**config.mk**
```make
export PLATFORM = ihp-sg13g2
export DESIGN_NAME = c_result_writer_flat
export DESIGN_NICKNAME = d
export VERILOG_FILES = /design/src/rtl/c_result_writer_pkg.sv /design/src/rtl/c_result_writer_if.sv /design/src/rtl/c_result_writer.sv /design/src/flat_wrapper.sv
export SDC_FILE = /design/constraint.sdc
export NUM_CORES = 1
export LEC_CHECK = 0
export ABC_AREA = 1
export BUFFER_PORTS_ARGS = -buffer_cell sg13g2_buf_2
export CORE_ASPECT_RATIO = 1.2
export CORE_MARGIN = 22
export CORE_UTILIZATION = 55
export DETAILED_ROUTE_END_ITERATION = 10
export PLACE_DENSITY = 0.94
export SYNTH_ARGS = -nofsm -noshare
export SYNTH_HDL_FRONTEND = slang
export SYNTH_SLANG_ARGS = --single-unit
```
**constraint.sdc**
```tcl
create_clock -name clk -period 3.22 [get_ports clk]
set_clock_uncertainty 0.1 [all_clocks]
set_input_delay 0.322 -clock clk [delete_from_list [all_inputs] [get_ports clk]]
set_output_delay 0.322 -clock clk [all_outputs]
set_load 0.02 [all_outputs]
```
**src/rtl/c_result_writer_pkg.sv**
```systemverilog
// Shared types and default geometry for the C-tile result writer.
package c_result_writer_pkg;

    localparam int DWIDTH_DEF = 8;
    localparam int MMS_DEF    = 8;
    localparam int AWIDTH_DEF = 10;

    typedef enum logic [1:0] {
        ST_IDLE  = 2'd0,
        ST_ARMED = 2'd1,
        ST_WRITE = 2'd2,
        ST_DONE  = 2'd3
    } wr_state_e;

    function automatic logic is_busy(wr_state_e s);
        return (s == ST_ARMED) || (s == ST_WRITE);
    endfunction

endpackage

```
**src/rtl/c_result_writer_if.sv**
```systemverilog
// Producer/BRAM-side bundle of the result writer; master drives tile config and columns.
interface c_result_writer_if
    import c_result_writer_pkg::*;
#(
    parameter int DWIDTH       = DWIDTH_DEF,
    parameter int MAT_MUL_SIZE = MMS_DEF,
    parameter int AWIDTH       = AWIDTH_DEF,
    parameter int CWIDTH       = $clog2(MAT_MUL_SIZE) + 1
) ();

    logic                           start;
    logic [AWIDTH-1:0]              c_addr_base;
    logic [AWIDTH-1:0]              c_addr_stride;
    logic [CWIDTH-1:0]              valid_rows;
    logic [CWIDTH-1:0]              valid_cols;
    logic                           matmul_op_in_progress;
    logic                           c_data_available;
    logic [MAT_MUL_SIZE*DWIDTH-1:0] c_data_in;

    logic [AWIDTH-1:0]              bram_addr_c;
    logic [MAT_MUL_SIZE*DWIDTH-1:0] bram_wdata_c;
    logic [MAT_MUL_SIZE-1:0]        bram_we_c;
    logic                           busy;
    logic                           done_write;
    logic                           err_unexpected;

    modport master (
        output start, c_addr_base, c_addr_stride, valid_rows, valid_cols,
               matmul_op_in_progress, c_data_available, c_data_in,
        input  bram_addr_c, bram_wdata_c, bram_we_c, busy, done_write, err_unexpected
    );

    modport slave (
        input  start, c_addr_base, c_addr_stride, valid_rows, valid_cols,
               matmul_op_in_progress, c_data_available, c_data_in,
        output bram_addr_c, bram_wdata_c, bram_we_c, busy, done_write, err_unexpected
    );

endinterface

```
**src/rtl/c_result_writer.sv**
```systemverilog
// Writes one MMS-column C tile into BRAM; each accepted column appears on the port 1 cycle later.
// No backpressure: a column is taken whenever c_data_available is high while armed/writing.
module c_result_writer
    import c_result_writer_pkg::*;
#(
    parameter int DWIDTH       = DWIDTH_DEF,
    parameter int MAT_MUL_SIZE = MMS_DEF,
    parameter int AWIDTH       = AWIDTH_DEF,
    parameter int CWIDTH       = $clog2(MAT_MUL_SIZE) + 1
) (
    input  logic              clk,
    input  logic              reset,
    c_result_writer_if.slave  bus
);

    localparam int WWIDTH = MAT_MUL_SIZE * DWIDTH;

    wr_state_e               state_q, state_d;
    logic [CWIDTH-1:0]       col_q, col_d;
    logic [AWIDTH-1:0]       addr_acc_q, addr_acc_d;
    logic [AWIDTH-1:0]       stride_q, stride_d;
    logic [CWIDTH-1:0]       rows_q, rows_d;
    logic [CWIDTH-1:0]       cols_q, cols_d;
    logic                    err_q, err_d;
    logic                    done_q, done_d;
    logic [AWIDTH-1:0]       addr_out_q, addr_out_d;
    logic [WWIDTH-1:0]       wdata_q, wdata_d;
    logic [MAT_MUL_SIZE-1:0] we_q, we_d;
    logic                    col_in_range;

    always_comb begin
        state_d      = state_q;
        col_d        = col_q;
        addr_acc_d   = addr_acc_q;
        stride_d     = stride_q;
        rows_d       = rows_q;
        cols_d       = cols_q;
        err_d        = err_q;
        addr_out_d   = addr_out_q;
        wdata_d      = wdata_q;
        we_d         = '0;
        // completion is flagged the cycle after the last write is on the port
        done_d       = (state_q == ST_DONE);
        col_in_range = (col_q < cols_q);

        case (state_q)
            ST_IDLE: begin
                if (bus.start) begin
                    state_d    = ST_ARMED;
                    col_d      = '0;
                    addr_acc_d = bus.c_addr_base;
                    stride_d   = bus.c_addr_stride;
                    rows_d     = bus.valid_rows;
                    cols_d     = bus.valid_cols;
                    err_d      = 1'b0;
                end else if (bus.c_data_available) begin
                    err_d = 1'b1;
                end
            end
            ST_ARMED, ST_WRITE: begin
                if (!bus.matmul_op_in_progress) begin
                    state_d = ST_IDLE;
                end else if (bus.c_data_available) begin
                    addr_out_d = addr_acc_q;
                    wdata_d    = bus.c_data_in;
                    for (int r = 0; r < MAT_MUL_SIZE; r++) begin
                        we_d[r] = (CWIDTH'(r) < rows_q) && col_in_range;
                    end
                    // running base + col*stride, wrapping at the address width
                    addr_acc_d = addr_acc_q + stride_q;
                    col_d      = col_q + CWIDTH'(1);
                    state_d    = (col_q == CWIDTH'(MAT_MUL_SIZE - 1)) ? ST_DONE : ST_WRITE;
                end
            end
            ST_DONE: begin
                state_d = ST_IDLE;
            end
            default: begin
                state_d = ST_IDLE;
            end
        endcase
    end

    always_ff @(posedge clk) begin
        if (reset) begin
            state_q    <= ST_IDLE;
            col_q      <= '0;
            addr_acc_q <= '0;
            stride_q   <= '0;
            rows_q     <= '0;
            cols_q     <= '0;
            err_q      <= 1'b0;
            done_q     <= 1'b0;
            addr_out_q <= '0;
            wdata_q    <= '0;
            we_q       <= '0;
        end else begin
            state_q    <= state_d;
            col_q      <= col_d;
            addr_acc_q <= addr_acc_d;
            stride_q   <= stride_d;
            rows_q     <= rows_d;
            cols_q     <= cols_d;
            err_q      <= err_d;
            done_q     <= done_d;
            addr_out_q <= addr_out_d;
            wdata_q    <= wdata_d;
            we_q       <= we_d;
        end
    end

    assign bus.bram_addr_c    = addr_out_q;
    assign bus.bram_wdata_c   = wdata_q;
    assign bus.bram_we_c      = we_q;
    assign bus.busy           = is_busy(state_q);
    assign bus.done_write     = done_q;
    assign bus.err_unexpected = err_q;

endmodule

```
**src/flat_wrapper.sv**
```systemverilog
// flat-port wrapper written by rule: the top's interface ports become plain ports
module c_result_writer_flat import c_result_writer_pkg::*;
#(
    parameter int DWIDTH       = DWIDTH_DEF,
    parameter int MAT_MUL_SIZE = MMS_DEF,
    parameter int AWIDTH       = AWIDTH_DEF,
    parameter int CWIDTH       = $clog2(MAT_MUL_SIZE) + 1
)
  (clk, reset, bus_start, bus_c_addr_base, bus_c_addr_stride, bus_valid_rows, bus_valid_cols, bus_matmul_op_in_progress, bus_c_data_available, bus_c_data_in, bus_bram_addr_c, bus_bram_wdata_c, bus_bram_we_c, bus_busy, bus_done_write, bus_err_unexpected);
  c_result_writer_if #(.DWIDTH(DWIDTH), .MAT_MUL_SIZE(MAT_MUL_SIZE), .AWIDTH(AWIDTH), .CWIDTH(CWIDTH)) bus_i ();
  input  logic clk;
  input  logic reset;
  input wire logic [$bits(bus_i.start)-1:0] bus_start;
  input wire logic [$bits(bus_i.c_addr_base)-1:0] bus_c_addr_base;
  input wire logic [$bits(bus_i.c_addr_stride)-1:0] bus_c_addr_stride;
  input wire logic [$bits(bus_i.valid_rows)-1:0] bus_valid_rows;
  input wire logic [$bits(bus_i.valid_cols)-1:0] bus_valid_cols;
  input wire logic [$bits(bus_i.matmul_op_in_progress)-1:0] bus_matmul_op_in_progress;
  input wire logic [$bits(bus_i.c_data_available)-1:0] bus_c_data_available;
  input wire logic [$bits(bus_i.c_data_in)-1:0] bus_c_data_in;
  output wire logic [$bits(bus_i.bram_addr_c)-1:0] bus_bram_addr_c;
  output wire logic [$bits(bus_i.bram_wdata_c)-1:0] bus_bram_wdata_c;
  output wire logic [$bits(bus_i.bram_we_c)-1:0] bus_bram_we_c;
  output wire logic [$bits(bus_i.busy)-1:0] bus_busy;
  output wire logic [$bits(bus_i.done_write)-1:0] bus_done_write;
  output wire logic [$bits(bus_i.err_unexpected)-1:0] bus_err_unexpected;
  assign bus_i.start = bus_start;
  assign bus_i.c_addr_base = bus_c_addr_base;
  assign bus_i.c_addr_stride = bus_c_addr_stride;
  assign bus_i.valid_rows = bus_valid_rows;
  assign bus_i.valid_cols = bus_valid_cols;
  assign bus_i.matmul_op_in_progress = bus_matmul_op_in_progress;
  assign bus_i.c_data_available = bus_c_data_available;
  assign bus_i.c_data_in = bus_c_data_in;
  assign bus_bram_addr_c = bus_i.bram_addr_c;
  assign bus_bram_wdata_c = bus_i.bram_wdata_c;
  assign bus_bram_we_c = bus_i.bram_we_c;
  assign bus_busy = bus_i.busy;
  assign bus_done_write = bus_i.done_write;
  assign bus_err_unexpected = bus_i.err_unexpected;
  c_result_writer #(.DWIDTH(DWIDTH), .MAT_MUL_SIZE(MAT_MUL_SIZE), .AWIDTH(AWIDTH), .CWIDTH(CWIDTH)) u_core (.clk(clk), .reset(reset), .bus(bus_i));
endmodule
```
==> flow_metrics.py, run 1 <==
metrics = {
    "run": {
        "max-cap-violations": 0,
    },
    "critical_path": {
        "regToRegEndpoint": "u_core.bus.bram_wdata_c[10]$_SDFFE_PP0P_",
        "path_class": "reg2reg",
        "critPathMaxFanout": 8,
        "setup.worst_path.end_class": "register",
        "r2r_start": "u_core.state_q[0]$_SDFFE_PP0P_",
        "critPathLaunch": "u_core.state_q[0]$_SDFFE_PP0P_",
        "endpoint": "u_core.bus.bram_wdata_c[10]$_SDFFE_PP0P_",
        "required_ns": 3.34,
        "r2r_cells": 11,
        "cp.arrival_ns": 2.00,
        "start_kind": "register",
        "ff2ff_setup_slack_ns": 1.34,
    },
    "clocking": {
        "htreeDepth": 5,
        "numCtsBuffers": 49,
        "clockRootBuffer": "buf_8",
        "clk_latency_ns": 0.36,
        "cts_num_sinks": 118,
        "path_clk_slew_ns": 0.02,
        "cts_max_path_buffers": 3,
        "ctsHoldBuffers": 0,
        "postCtsSetupBuffers": 0,
        "cts_resized": 0,
        "cts_tree": "done",
    },
    "synth": {
        "synth_top_cells_by_area": "dfrbpq_1 (60%), a21oi_1 (11%), o21ai_1 (10%)",
        "yosysWarnings": 1,
        "synthTopCellsByCount": "a21oi_1 (118), dfrbpq_1 (118), inv_1 (111), o21ai_1 (111), buf_1 (29)",
        "synth_cell_type_count": 26,
        "syn_area_um2": 9670,
        "yosysTopAreaCell": "dfrbpq_1",
        "synth_top_cell_area_share_pct": 59.8,
        "synth_flop_cell": "dfrbpq_1",
        "seq_area_frac_synth_pct": 59.8,
        "postSynthCellCount": 587,
        "synth-seq-cells": 118,
        "synth.avg_cell_area_um2": 16.5,
    },
    "routing": {
        "wirelength_mm": 24.2,
        "wl_per_cell_um": 25.2,
        "num_vias": 5127,
        "drtIter0Drc": 343,
        "drc": 0,
        "ant_nets": 0,
        "avgViaCountPerCell": 5.34,
        "firstDrtPassIters": 5,
    },
    "floorplanning": {
        "rows": 38,
        "start_util_pct": 55.9,
        "die_height_um": 189,
        "core_area_um2": 17300,
        "die_w_um": 165,
        "dieArea_um2": 31200,
        "taps": 0,
        "pin_count": 182,
    },
    "power_and_ir_drop": {
        "ir_worst_vdd_mv": 7.75,
        "leakagePower_nw": 340,
        "p_per_area_nw_per_um2": 334,
    },
    "placement": {
        "dpl_cell_area_um2": 12300,
        "dp_slack_ns": 1.47,
        "place.gp.congestion": 0.548,
        "dp_hpwl_mm": 17.7,
        "port-buffer-count": 181,
    },
    "grt": {
        "grt_first_pass_wirelength_mm": 35.7,
        "grt_remaining_overflow": 0,
        "grt_max_degree": 17,
        "grt_pass1_vias": 4869,
        "antenna_found_initial": 0,
        "grt_usage_pct": 10.4,
    },
    "outcome": {
        "violations": "fanout limit",
        "outcome": "finished, violations left",
    },
    "sta": {
        "relSlewSlack_pct": 91.3,
        "finalMaxSlewViolations": 0,
        "finalHoldViolCount": 0,
        "drv_fanout": 1,
        "post-route-period-util_pct": 58.4,
        "rsz0062_at_grt": "no",
        "setup_viol": 0,
        "fin_crit_ns": 1.88,
        "hold_slack_ns": 0.0277,
        "worstMarginPinSlew_ns": 0.219,
        "finalSetupTns_ns": 0,
        "fin_ws_ns": 1.34,
        "fmax_mhz": 531,
    },
    "layout": {
        "fill_cells": 638,
        "final_cell_area_um2": 13800,
        "ff_latch_area_um2": 5780,
        "antenna-diode-count": 0,
        "final_nets": 1050,
        "area_growth_syn_to_layout_pct": 43.0,
        "drive_above_1_share_pct": 26.5,
        "multi_input_area_um2": 3000,
    },
    "hold_path": {
        "hold_path.class": "in2reg",
        "worstHoldStart": "bus_c_addr_stride[4]",
    },
}
==> state kept, by name, indices dropped and copies added, names as in the netlist <==
register and cells:
u_core.bus.bram_wdata_c 64, u_core.stride_q 10, u_core.col_q 4, u_core.rows_q 4, u_core.bus.err_unexpected 1, u_core.state_q 2
u_core.bus.done_write 1, u_core.cols_q 4, u_core.bus.bram_addr_c 10, u_core.addr_acc_q 10, u_core.bus.bram_we_c 8
==> area by class of cell <==
| cell class | instances | area share (%) |
|---|---|---|
| clock buffer | 49 | 10.9 |
| clock inverter | 10 | 0.394 |
| inverter | 114 | 4.55 |
| multi-input combinational | 321 | 21.7 |
| sequential | 118 | 41.8 |
| tie | 118 | 6.19 |
| timing repair buffer | 231 | 14.5 |
==> power by group <==
part | internal [W] | switching (W)
Sequential | 0.00212 | 0.0000452
Clock | 0.00148 | 0.000583
Combinational | 0.000142 | 0.000242
Total | 0.00374 | 0.000870
==> metrics by stage <==
step,util [%],power [W],std cells
after global placement,70.9,0.00253,902
after detailed placement,70.9,0.00255,902
after floorplan,-,0.00240,704
final,79.9,0.00461,961
after global routing,79.9,0.00475,961
after CTS,79.9,0.00462,961
==> how the worst min path moves through the flow <==
stage	endpoint	depth (start not counted)
2_1_floorplan	u_core.col_q[1]$_SDFFE_PP0P_	2
3_3_place_gp	u_core.bus.bram_wdata_c[51]$_SDFFE_PP0P_	2
3_5_place_dp	u_core.bus.bram_wdata_c[51]$_SDFFE_PP0P_	2
4_1_cts	u_core.stride_q[3]$_SDFFE_PP0P_	3
5_1_grt	u_core.cols_q[1]$_SDFFE_PP0P_	3
6_report	u_core.stride_q[4]$_SDFFE_PP0P_	3
==> layout by cell type, fill, tap and decap left out, drive strengths merged <==
cell / n
nor4: 1
dfrbpq: 118
o21ai: 111
a21o: 4
nor3: 4
nand2: 40
inv: 124
nor2: 17
buf: 280
a221oi: 4
and2: 2
nand3: 3
nand2b: 1
tiehi: 118
xor2: 7
a21oi: 119
a22oi: 2
nor2b: 1
xnor2: 5
==> layer usage <==
metal | vias to the layer above | track usage [%] | routed length, um
Metal4 | 0 | 0.475 | 1210
Metal5 | - | 0 | 0
Metal3 | 180 | 14.5 | 9780
Metal2 | 2304 | 28.0 | 13200
Metal1 | 2643 | - | -
==> kinds of logic after synthesis <==
kind of cell              count (synthesis)  share of synthesized area (%)
AOI/OAI and AO/OA                       240                           23.0
buffers and inverters                   147                           9.12
DFF                                     118                           59.8
and+or+nand+nor                          69                           6.21
xor gates and xnor gates                 12                           1.80
other                                     1                         0.0751
==> critical path, stage by stage (launching register included) <==
cell,delay (ns)
dfrbpq_1,0.20
nor2_2,0.12
inv_1,0.07
nand2_2,0.04
nor2_2,0.06
nand2_1,0.11
buf_1,0.18
buf_1,0.19
buf_1,0.21
buf_1,0.23
o21ai_1,0.13
a21oi_1,0.12
Power figures use the tool's default switching activity.
==> inputs of run 2 (changes only) <==
CORE_UTILIZATION = 52   (was 55)
PLACE_DENSITY = 0.9   (was 0.94)
clock period = 1.83 ns   (was 3.22 ns; I/O delays follow)
==> flow_metrics.py, run 2 (synthesis results as in run 1) <==
metrics = {
    "layout": {
        "final_cell_area_um2": 15400,
        "final_common_cell": "buf_2",
        "largest_reg_flops": 64,
        "drive_above_1_share_pct": 25.1,
        "fin_cells": 1055,
        "antenna-diode-count": 0,
        "area_growth_syn_to_layout_pct": 58.9,
        "final_nets": 1144,
        "fill_cells": 588,
        "layout.cells.most_common_list": "buf_2 (190), inv_1 (121), a21oi_1 (118), dfrbpq_1 (118), tiehi (118)",
    },
    "floorplanning": {
        "dieArea_um2": 32600,
        "die_height_um": 193,
        "rows": 39,
        "taps": 0,
        "core_area_um2": 18300,
        "pin_count": 182,
        "start_util_pct": 52.7,
        "die_w_um": 168,
    },
    "clocking": {
        "clockRootBuffer": "buf_8",
        "cts_tree": "done",
        "path_clk_slew_ns": 0.03,
        "cts_num_sinks": 118,
        "cts_max_path_buffers": 3,
        "clk_latency_ns": 0.36,
        "htreeDepth": 5,
        "numCtsBuffers": 49,
    },
    "grt": {
        "grt_pass1_vias": 5643,
        "grt_max_degree": 17,
        "grt_remaining_overflow": 0,
        "antenna_found_initial": 0,
        "grt_usage_pct": 12.6,
        "grt_first_pass_wirelength_mm": 44.0,
    },
    "routing": {
        "drtIter0Drc": 587,
        "wirelength_mm": 30.8,
        "ant_nets": 0,
        "num_vias": 5904,
        "wl_per_cell_um": 29.2,
        "firstDrtPassIters": 5,
        "drc": 0,
        "avgViaCountPerCell": 5.60,
    },
    "critical_path": {
        "crit_chain": "nor2_2 -> inv_1 -> nand2_2 -> nor2_2 -> nand2_1 -> buf_4 -> buf_1 -> buf_1 -> buf_1 -> o21ai_1 -> a21oi_1",
        "critical_path_buf_inv_count": 5,
        "required_ns": 1.97,
        "cpLargestDelayFamily": "buffers and inverters",
        "cpPeakStageDelay_ns": 0.21,
        "cp_common_cell": "buf_1",
        "start_kind": "register",
        "crit_slowest_cell": "dfrbpq_1",
        "cp.arrival_ns": 1.90,
        "critPathMaxFanout": 8,
        "path_class": "reg2reg",
        "setup.worst_path.end_class": "register",
    },
    "placement": {
        "dpl.cell_count": 905,
        "port-buffer-count": 181,
        "place.gp.congestion": 0.632,
        "dp_hpwl_mm": 17.6,
        "dpl_cell_area_um2": 12300,
    },
    "run": {
        "max-cap-violations": 0,
    },
    "sta": {
        "relSlewSlack_pct": 91.4,
        "rsz0062_at_grt": "no",
        "worstMarginPinSlew_ns": 0.215,
        "setup_viol": 0,
        "fmax_mhz": 569,
        "drv_fanout": 1,
        "finalMaxSlewViolations": 0,
        "fin_crit_ns": 1.76,
        "finalHoldViolCount": 0,
        "finalSetupTns_ns": 0,
        "post-route-period-util_pct": 96.0,
    },
    "hold_path": {
        "hold_path.class": "in2reg",
    },
    "power_and_ir_drop": {
        "leakagePower_nw": 346,
        "p_per_area_nw_per_um2": 544,
        "ir_worst_vdd_mv": 11.7,
        "total_power_w": 0.00836,
    },
    "outcome": {
        "violations": "fanout limit",
        "outcome": "finished, violations left",
    },
}
## run 2: cell count changes in the layout (fill, tap and decap cells not counted), sizes merged
cell,change
buf,+3
dlygate4sd3,+91
## run 2: per-stage QoR
stage	util [%]	worst slack (ns)	hold slack, ns
3_5_place_dp	67.2	0.236	0.177
2_1_floorplan	-	0.386	0.167
6_report	83.8	0.0739	0.0102
3_3_place_gp	67.2	0.283	0.174
4_1_cts	83.8	0.179	0.00341
5_1_grt	83.8	0.00749	0.0197
## run 2: worst paths after layout
kind	start	endpoint	slack [ns]	cells past startpoint
setup / recovery	u_core.state_q[1]$_SDFFE_PP0P_	u_core.bus.bram_wdata_c[4]$_SDFFE_PP0P_	0.07	11
hold / removal	bus_c_addr_base[9]	u_core.addr_acc_q[9]$_SDFFE_PP0P_	0.01	5
setup reg to reg	u_core.state_q[1]$_SDFFE_PP0P_	u_core.bus.bram_wdata_c[4]$_SDFFE_PP0P_	0.07	11
hold reg to reg	u_core.bus.bram_wdata_c[56]$_SDFFE_PP0P_	u_core.bus.bram_wdata_c[56]$_SDFFE_PP0P_	0.18	2
## run 2: where the power goes
| part | internal (W) | switching, W |
|---|---|---|
| Sequential | 0.00373 | 0.0000890 |
| Clock | 0.00260 | 0.00109 |
| Combinational | 0.000358 | 0.000487 |
| Total | 0.00669 | 0.00166 |
## run 2: worst reg2reg max path, stage delays in order (launching register included)
cell and delay (ns):
dfrbpq_1 0.21, nor2_2 0.07, inv_1 0.06, nand2_2 0.13, nor2_2 0.11, nand2_1 0.10
buf_4 0.12, buf_1 0.14, buf_1 0.17, buf_1 0.18, o21ai_1 0.18, a21oi_1 0.06
## run 2: area by class of cell
type | count | area [um^2] | area share, %
Sequential cell | 118 | 5780 | 37.6
Clock buffer | 49 | 1500 | 9.79
Tie cell | 118 | 856 | 5.58
Inverter | 114 | 630 | 4.10
Clock inverter | 10 | 54.4 | 0.354
Timing Repair Buffer | 325 | 3540 | 23.0
Multi-Input combinational cell | 321 | 3000 | 19.5
## run 2: what timing repair did
action / 4_1_cts / 5_1_grt
setup buffers: 0 / 0
endpoints found under the hold margin: 91 / 0
hold buffers: 91 / 0
endpoints found under the setup margin: 0 / 1
gates resized for setup: 0 / 2
## run 2: per-layer routing
layer | vias up | part of all wire (%) | global-route usage, % | wire, um
Metal1 | 2821 | - | - | -
Metal2 | 2755 | 55 | 35.2 | 16900
Metal3 | 328 | 37 | 16.1 | 11400
Metal4 | 0 | 8.1 | 1.69 | 2480
Metal5 | - | 0 | 0 | 0
==> inputs of run 3 (changes only) <==
CORE_UTILIZATION = 53   (was 52)
CTS_BUF_LIST = sg13g2_buf_4 sg13g2_buf_8   (was unset)
PLACE_DENSITY = 0.92   (was 0.9)
SLEW_MARGIN = 20   (was unset)
==> flow_metrics.py, run 3 (synthesis results as in run 1) <==
metrics = {
    "sta": {
        "relSlewSlack_pct": 91.5,
        "hold_slack_ns": 0.00958,
        "fin_crit_ns": 1.72,
        "finalHoldViolCount": 0,
        "setup_viol": 0,
        "drv_fanout": 1,
        "fin_ws_ns": 0.111,
        "worstMarginPinSlew_ns": 0.214,
        "fmax_mhz": 582,
        "finalMaxSlewViolations": 0,
        "post-route-period-util_pct": 93.9,
    },
    "layout": {
        "largest_reg_flops": 64,
        "antenna-diode-count": 0,
        "layout.cells.most_common_list": "buf_2 (186), inv_1 (121), a21oi_1 (118), dfrbpq_1 (118), tiehi (118)",
        "fill_cells": 601,
        "fin_cells": 1033,
        "final_nets": 1122,
        "drive_above_1_share_pct": 25.2,
        "final_common_cell": "buf_2",
        "area_growth_syn_to_layout_pct": 51.2,
    },
    "critical_path": {
        "cp_common_cell": "buf_1",
        "regToRegEndpoint": "u_core.bus.bram_wdata_c[34]$_SDFFE_PP0P_",
        "start_kind": "register",
        "setup.worst_path.end_class": "register",
        "required_ns": 1.89,
        "cp.arrival_ns": 1.78,
        "critPathMaxFanout": 8,
        "r2r_cells": 11,
        "critPathLaunch": "u_core.state_q[1]$_SDFFE_PP0P_",
        "cpPeakStageDelay_ns": 0.21,
        "r2r_start": "u_core.state_q[1]$_SDFFE_PP0P_",
        "ff2ff_setup_slack_ns": 0.11,
        "path_class": "reg2reg",
        "endpoint": "u_core.bus.bram_wdata_c[34]$_SDFFE_PP0P_",
        "crit_slowest_cell": "buf_1",
        "crit_chain": "nor2_2 -> inv_1 -> nand2_2 -> nor2_2 -> nand2_1 -> buf_1 -> buf_1 -> buf_1 -> buf_2 -> o21ai_1 -> a21oi_1",
    },
    "routing": {
        "wl_per_cell_um": 28.6,
        "wirelength_mm": 29.6,
        "drc": 0,
        "num_vias": 5804,
        "drtIter0Drc": 494,
        "ant_nets": 0,
        "firstDrtPassIters": 4,
        "avgViaCountPerCell": 5.62,
    },
    "outcome": {
        "outcome": "finished, violations left",
        "violations": "fanout limit",
    },
    "clocking": {
        "clockRootBuffer": "buf_8",
        "clk_latency_ns": 0.30,
        "cts_tree": "done",
        "cts_max_path_buffers": 3,
        "cts_num_sinks": 118,
        "numCtsBuffers": 49,
        "htreeDepth": 5,
        "postCtsSetupBuffers": 0,
        "path_clk_slew_ns": 0.03,
    },
    "floorplanning": {
        "core_area_um2": 17700,
        "rows": 38,
        "pin_count": 182,
        "die_height_um": 192,
        "start_util_pct": 54.8,
        "dieArea_um2": 32100,
        "die_w_um": 167,
        "taps": 0,
    },
    "power_and_ir_drop": {
        "pwr-share-comb_pct": 10.6,
        "p_switching_w": 0.00153,
        "internal-power_w": 0.00603,
        "swShare_pct": 20.3,
        "p_per_area_nw_per_um2": 518,
        "total_power_w": 0.00757,
        "power.share.clock_pct": 38.9,
        "seqPwrFrac_pct": 50.4,
        "leakagePower_nw": 329,
        "ir_worst_vdd_mv": 7.09,
    },
    "placement": {
        "place.gp.congestion": 0.622,
        "port-buffer-count": 181,
        "dpl.cell_count": 907,
        "dp_hpwl_mm": 18.2,
        "dp_slack_ns": 0.218,
    },
    "grt": {
        "antenna_found_initial": 0,
        "grt_usage_pct": 11.7,
        "grt_remaining_overflow": 0,
        "grt_max_degree": 17,
        "grt_pass1_vias": 5367,
        "grt_first_pass_wirelength_mm": 41.2,
    },
    "run": {
        "max-cap-violations": 0,
    },
    "hold_path": {
        "hold_path.class": "in2reg",
    },
}
## run 3: cell types whose count changed in the layout (fill, tap and decap cells not counted)
cell           change
buf_16            -16
buf_2              -4
buf_8             +16
buf_1              +7
buf_4              -1
dlygate4sd3_1     -24
## run 3: through the flow
| stage | setup TNS, ns | utilization [%] | cell area (um^2) |
|---|---|---|---|
| global route | -0.00916 | 82.8 | 14600 |
| finish | 0 | 82.8 | 14600 |
| detailed placement | 0 | 69.7 | 12300 |
| global placement | 0 | 69.7 | 12300 |
| floorplan | 0 | - | 10500 |
| CTS | 0 | 81.4 | 14400 |
## run 3: area by class of cell
| type | instances | area [um^2] | area share (%) |
|---|---|---|---|
| Sequential cell | 118 | 5780 | 39.5 |
| Clock inverter | 10 | 54.4 | 0.372 |
| Tie cell | 118 | 856 | 5.86 |
| Timing Repair Buffer | 303 | 3140 | 21.5 |
| Inverter | 114 | 630 | 4.31 |
| Multi-Input combinational cell | 321 | 3000 | 20.5 |
| Clock buffer | 49 | 1160 | 7.91 |
## run 3: repair_timing
action / 4_1_cts / 5_1_grt
endpoints found under the setup margin: 0 / 7
hold buffers: 52 / 15
endpoints found under the hold margin: 54 / 15
resized for setup: 0 / 3
## run 3: worst max-delay path: cells and delay by family, from the launching register on
kind                   cells  cell delay [ns]
buffers and inverters      5             0.80
and+or+nand+nor            4             0.27
AOI/OAI and AO/OA          2             0.22
DFF                        1             0.20
## run 3: worst min path at each step
stage	start	endpoint	slack [ns]	cells after the start
2_1_floorplan	u_core.col_q[1]$_SDFFE_PP0P_	u_core.col_q[1]$_SDFFE_PP0P_	0.17	2
3_3_place_gp	u_core.bus.bram_addr_c[6]$_SDFFE_PP0P_	u_core.bus.bram_addr_c[6]$_SDFFE_PP0P_	0.17	2
3_5_place_dp	u_core.bus.bram_wdata_c[28]$_SDFFE_PP0P_	u_core.bus.bram_wdata_c[28]$_SDFFE_PP0P_	0.18	2
4_1_cts	bus_c_data_in[10]	u_core.bus.bram_wdata_c[10]$_SDFFE_PP0P_	0.00009	3
5_1_grt	bus_c_data_in[4]	u_core.bus.bram_wdata_c[4]$_SDFFE_PP0P_	-0.008	3
6_report	bus_c_data_in[10]	u_core.bus.bram_wdata_c[10]$_SDFFE_PP0P_	0.01	3
## run 3: power by group through the flow
stage / Clock (W) / Sequential (W) / Combinational, W
detailed placement: 0 / 0.00383 / 0.000660
finish: 0.00295 / 0.00382 / 0.000805
floorplan: 0 / 0.00388 / 0.000340
global placement: 0 / 0.00383 / 0.000639
CTS: 0.00289 / 0.00381 / 0.000741
global route: 0.00308 / 0.00383 / 0.000870
## run 3: metal layers
layer / vias to the layer above / routed length, um / global-route usage [%]
Metal1: 2779 / - / -
Metal2: 2687 / 15700 / 32.2
Metal3: 338 / 11700 / 16.6
Metal4: 0 / 2200 / 0.157
Metal5: - / 0 / 0
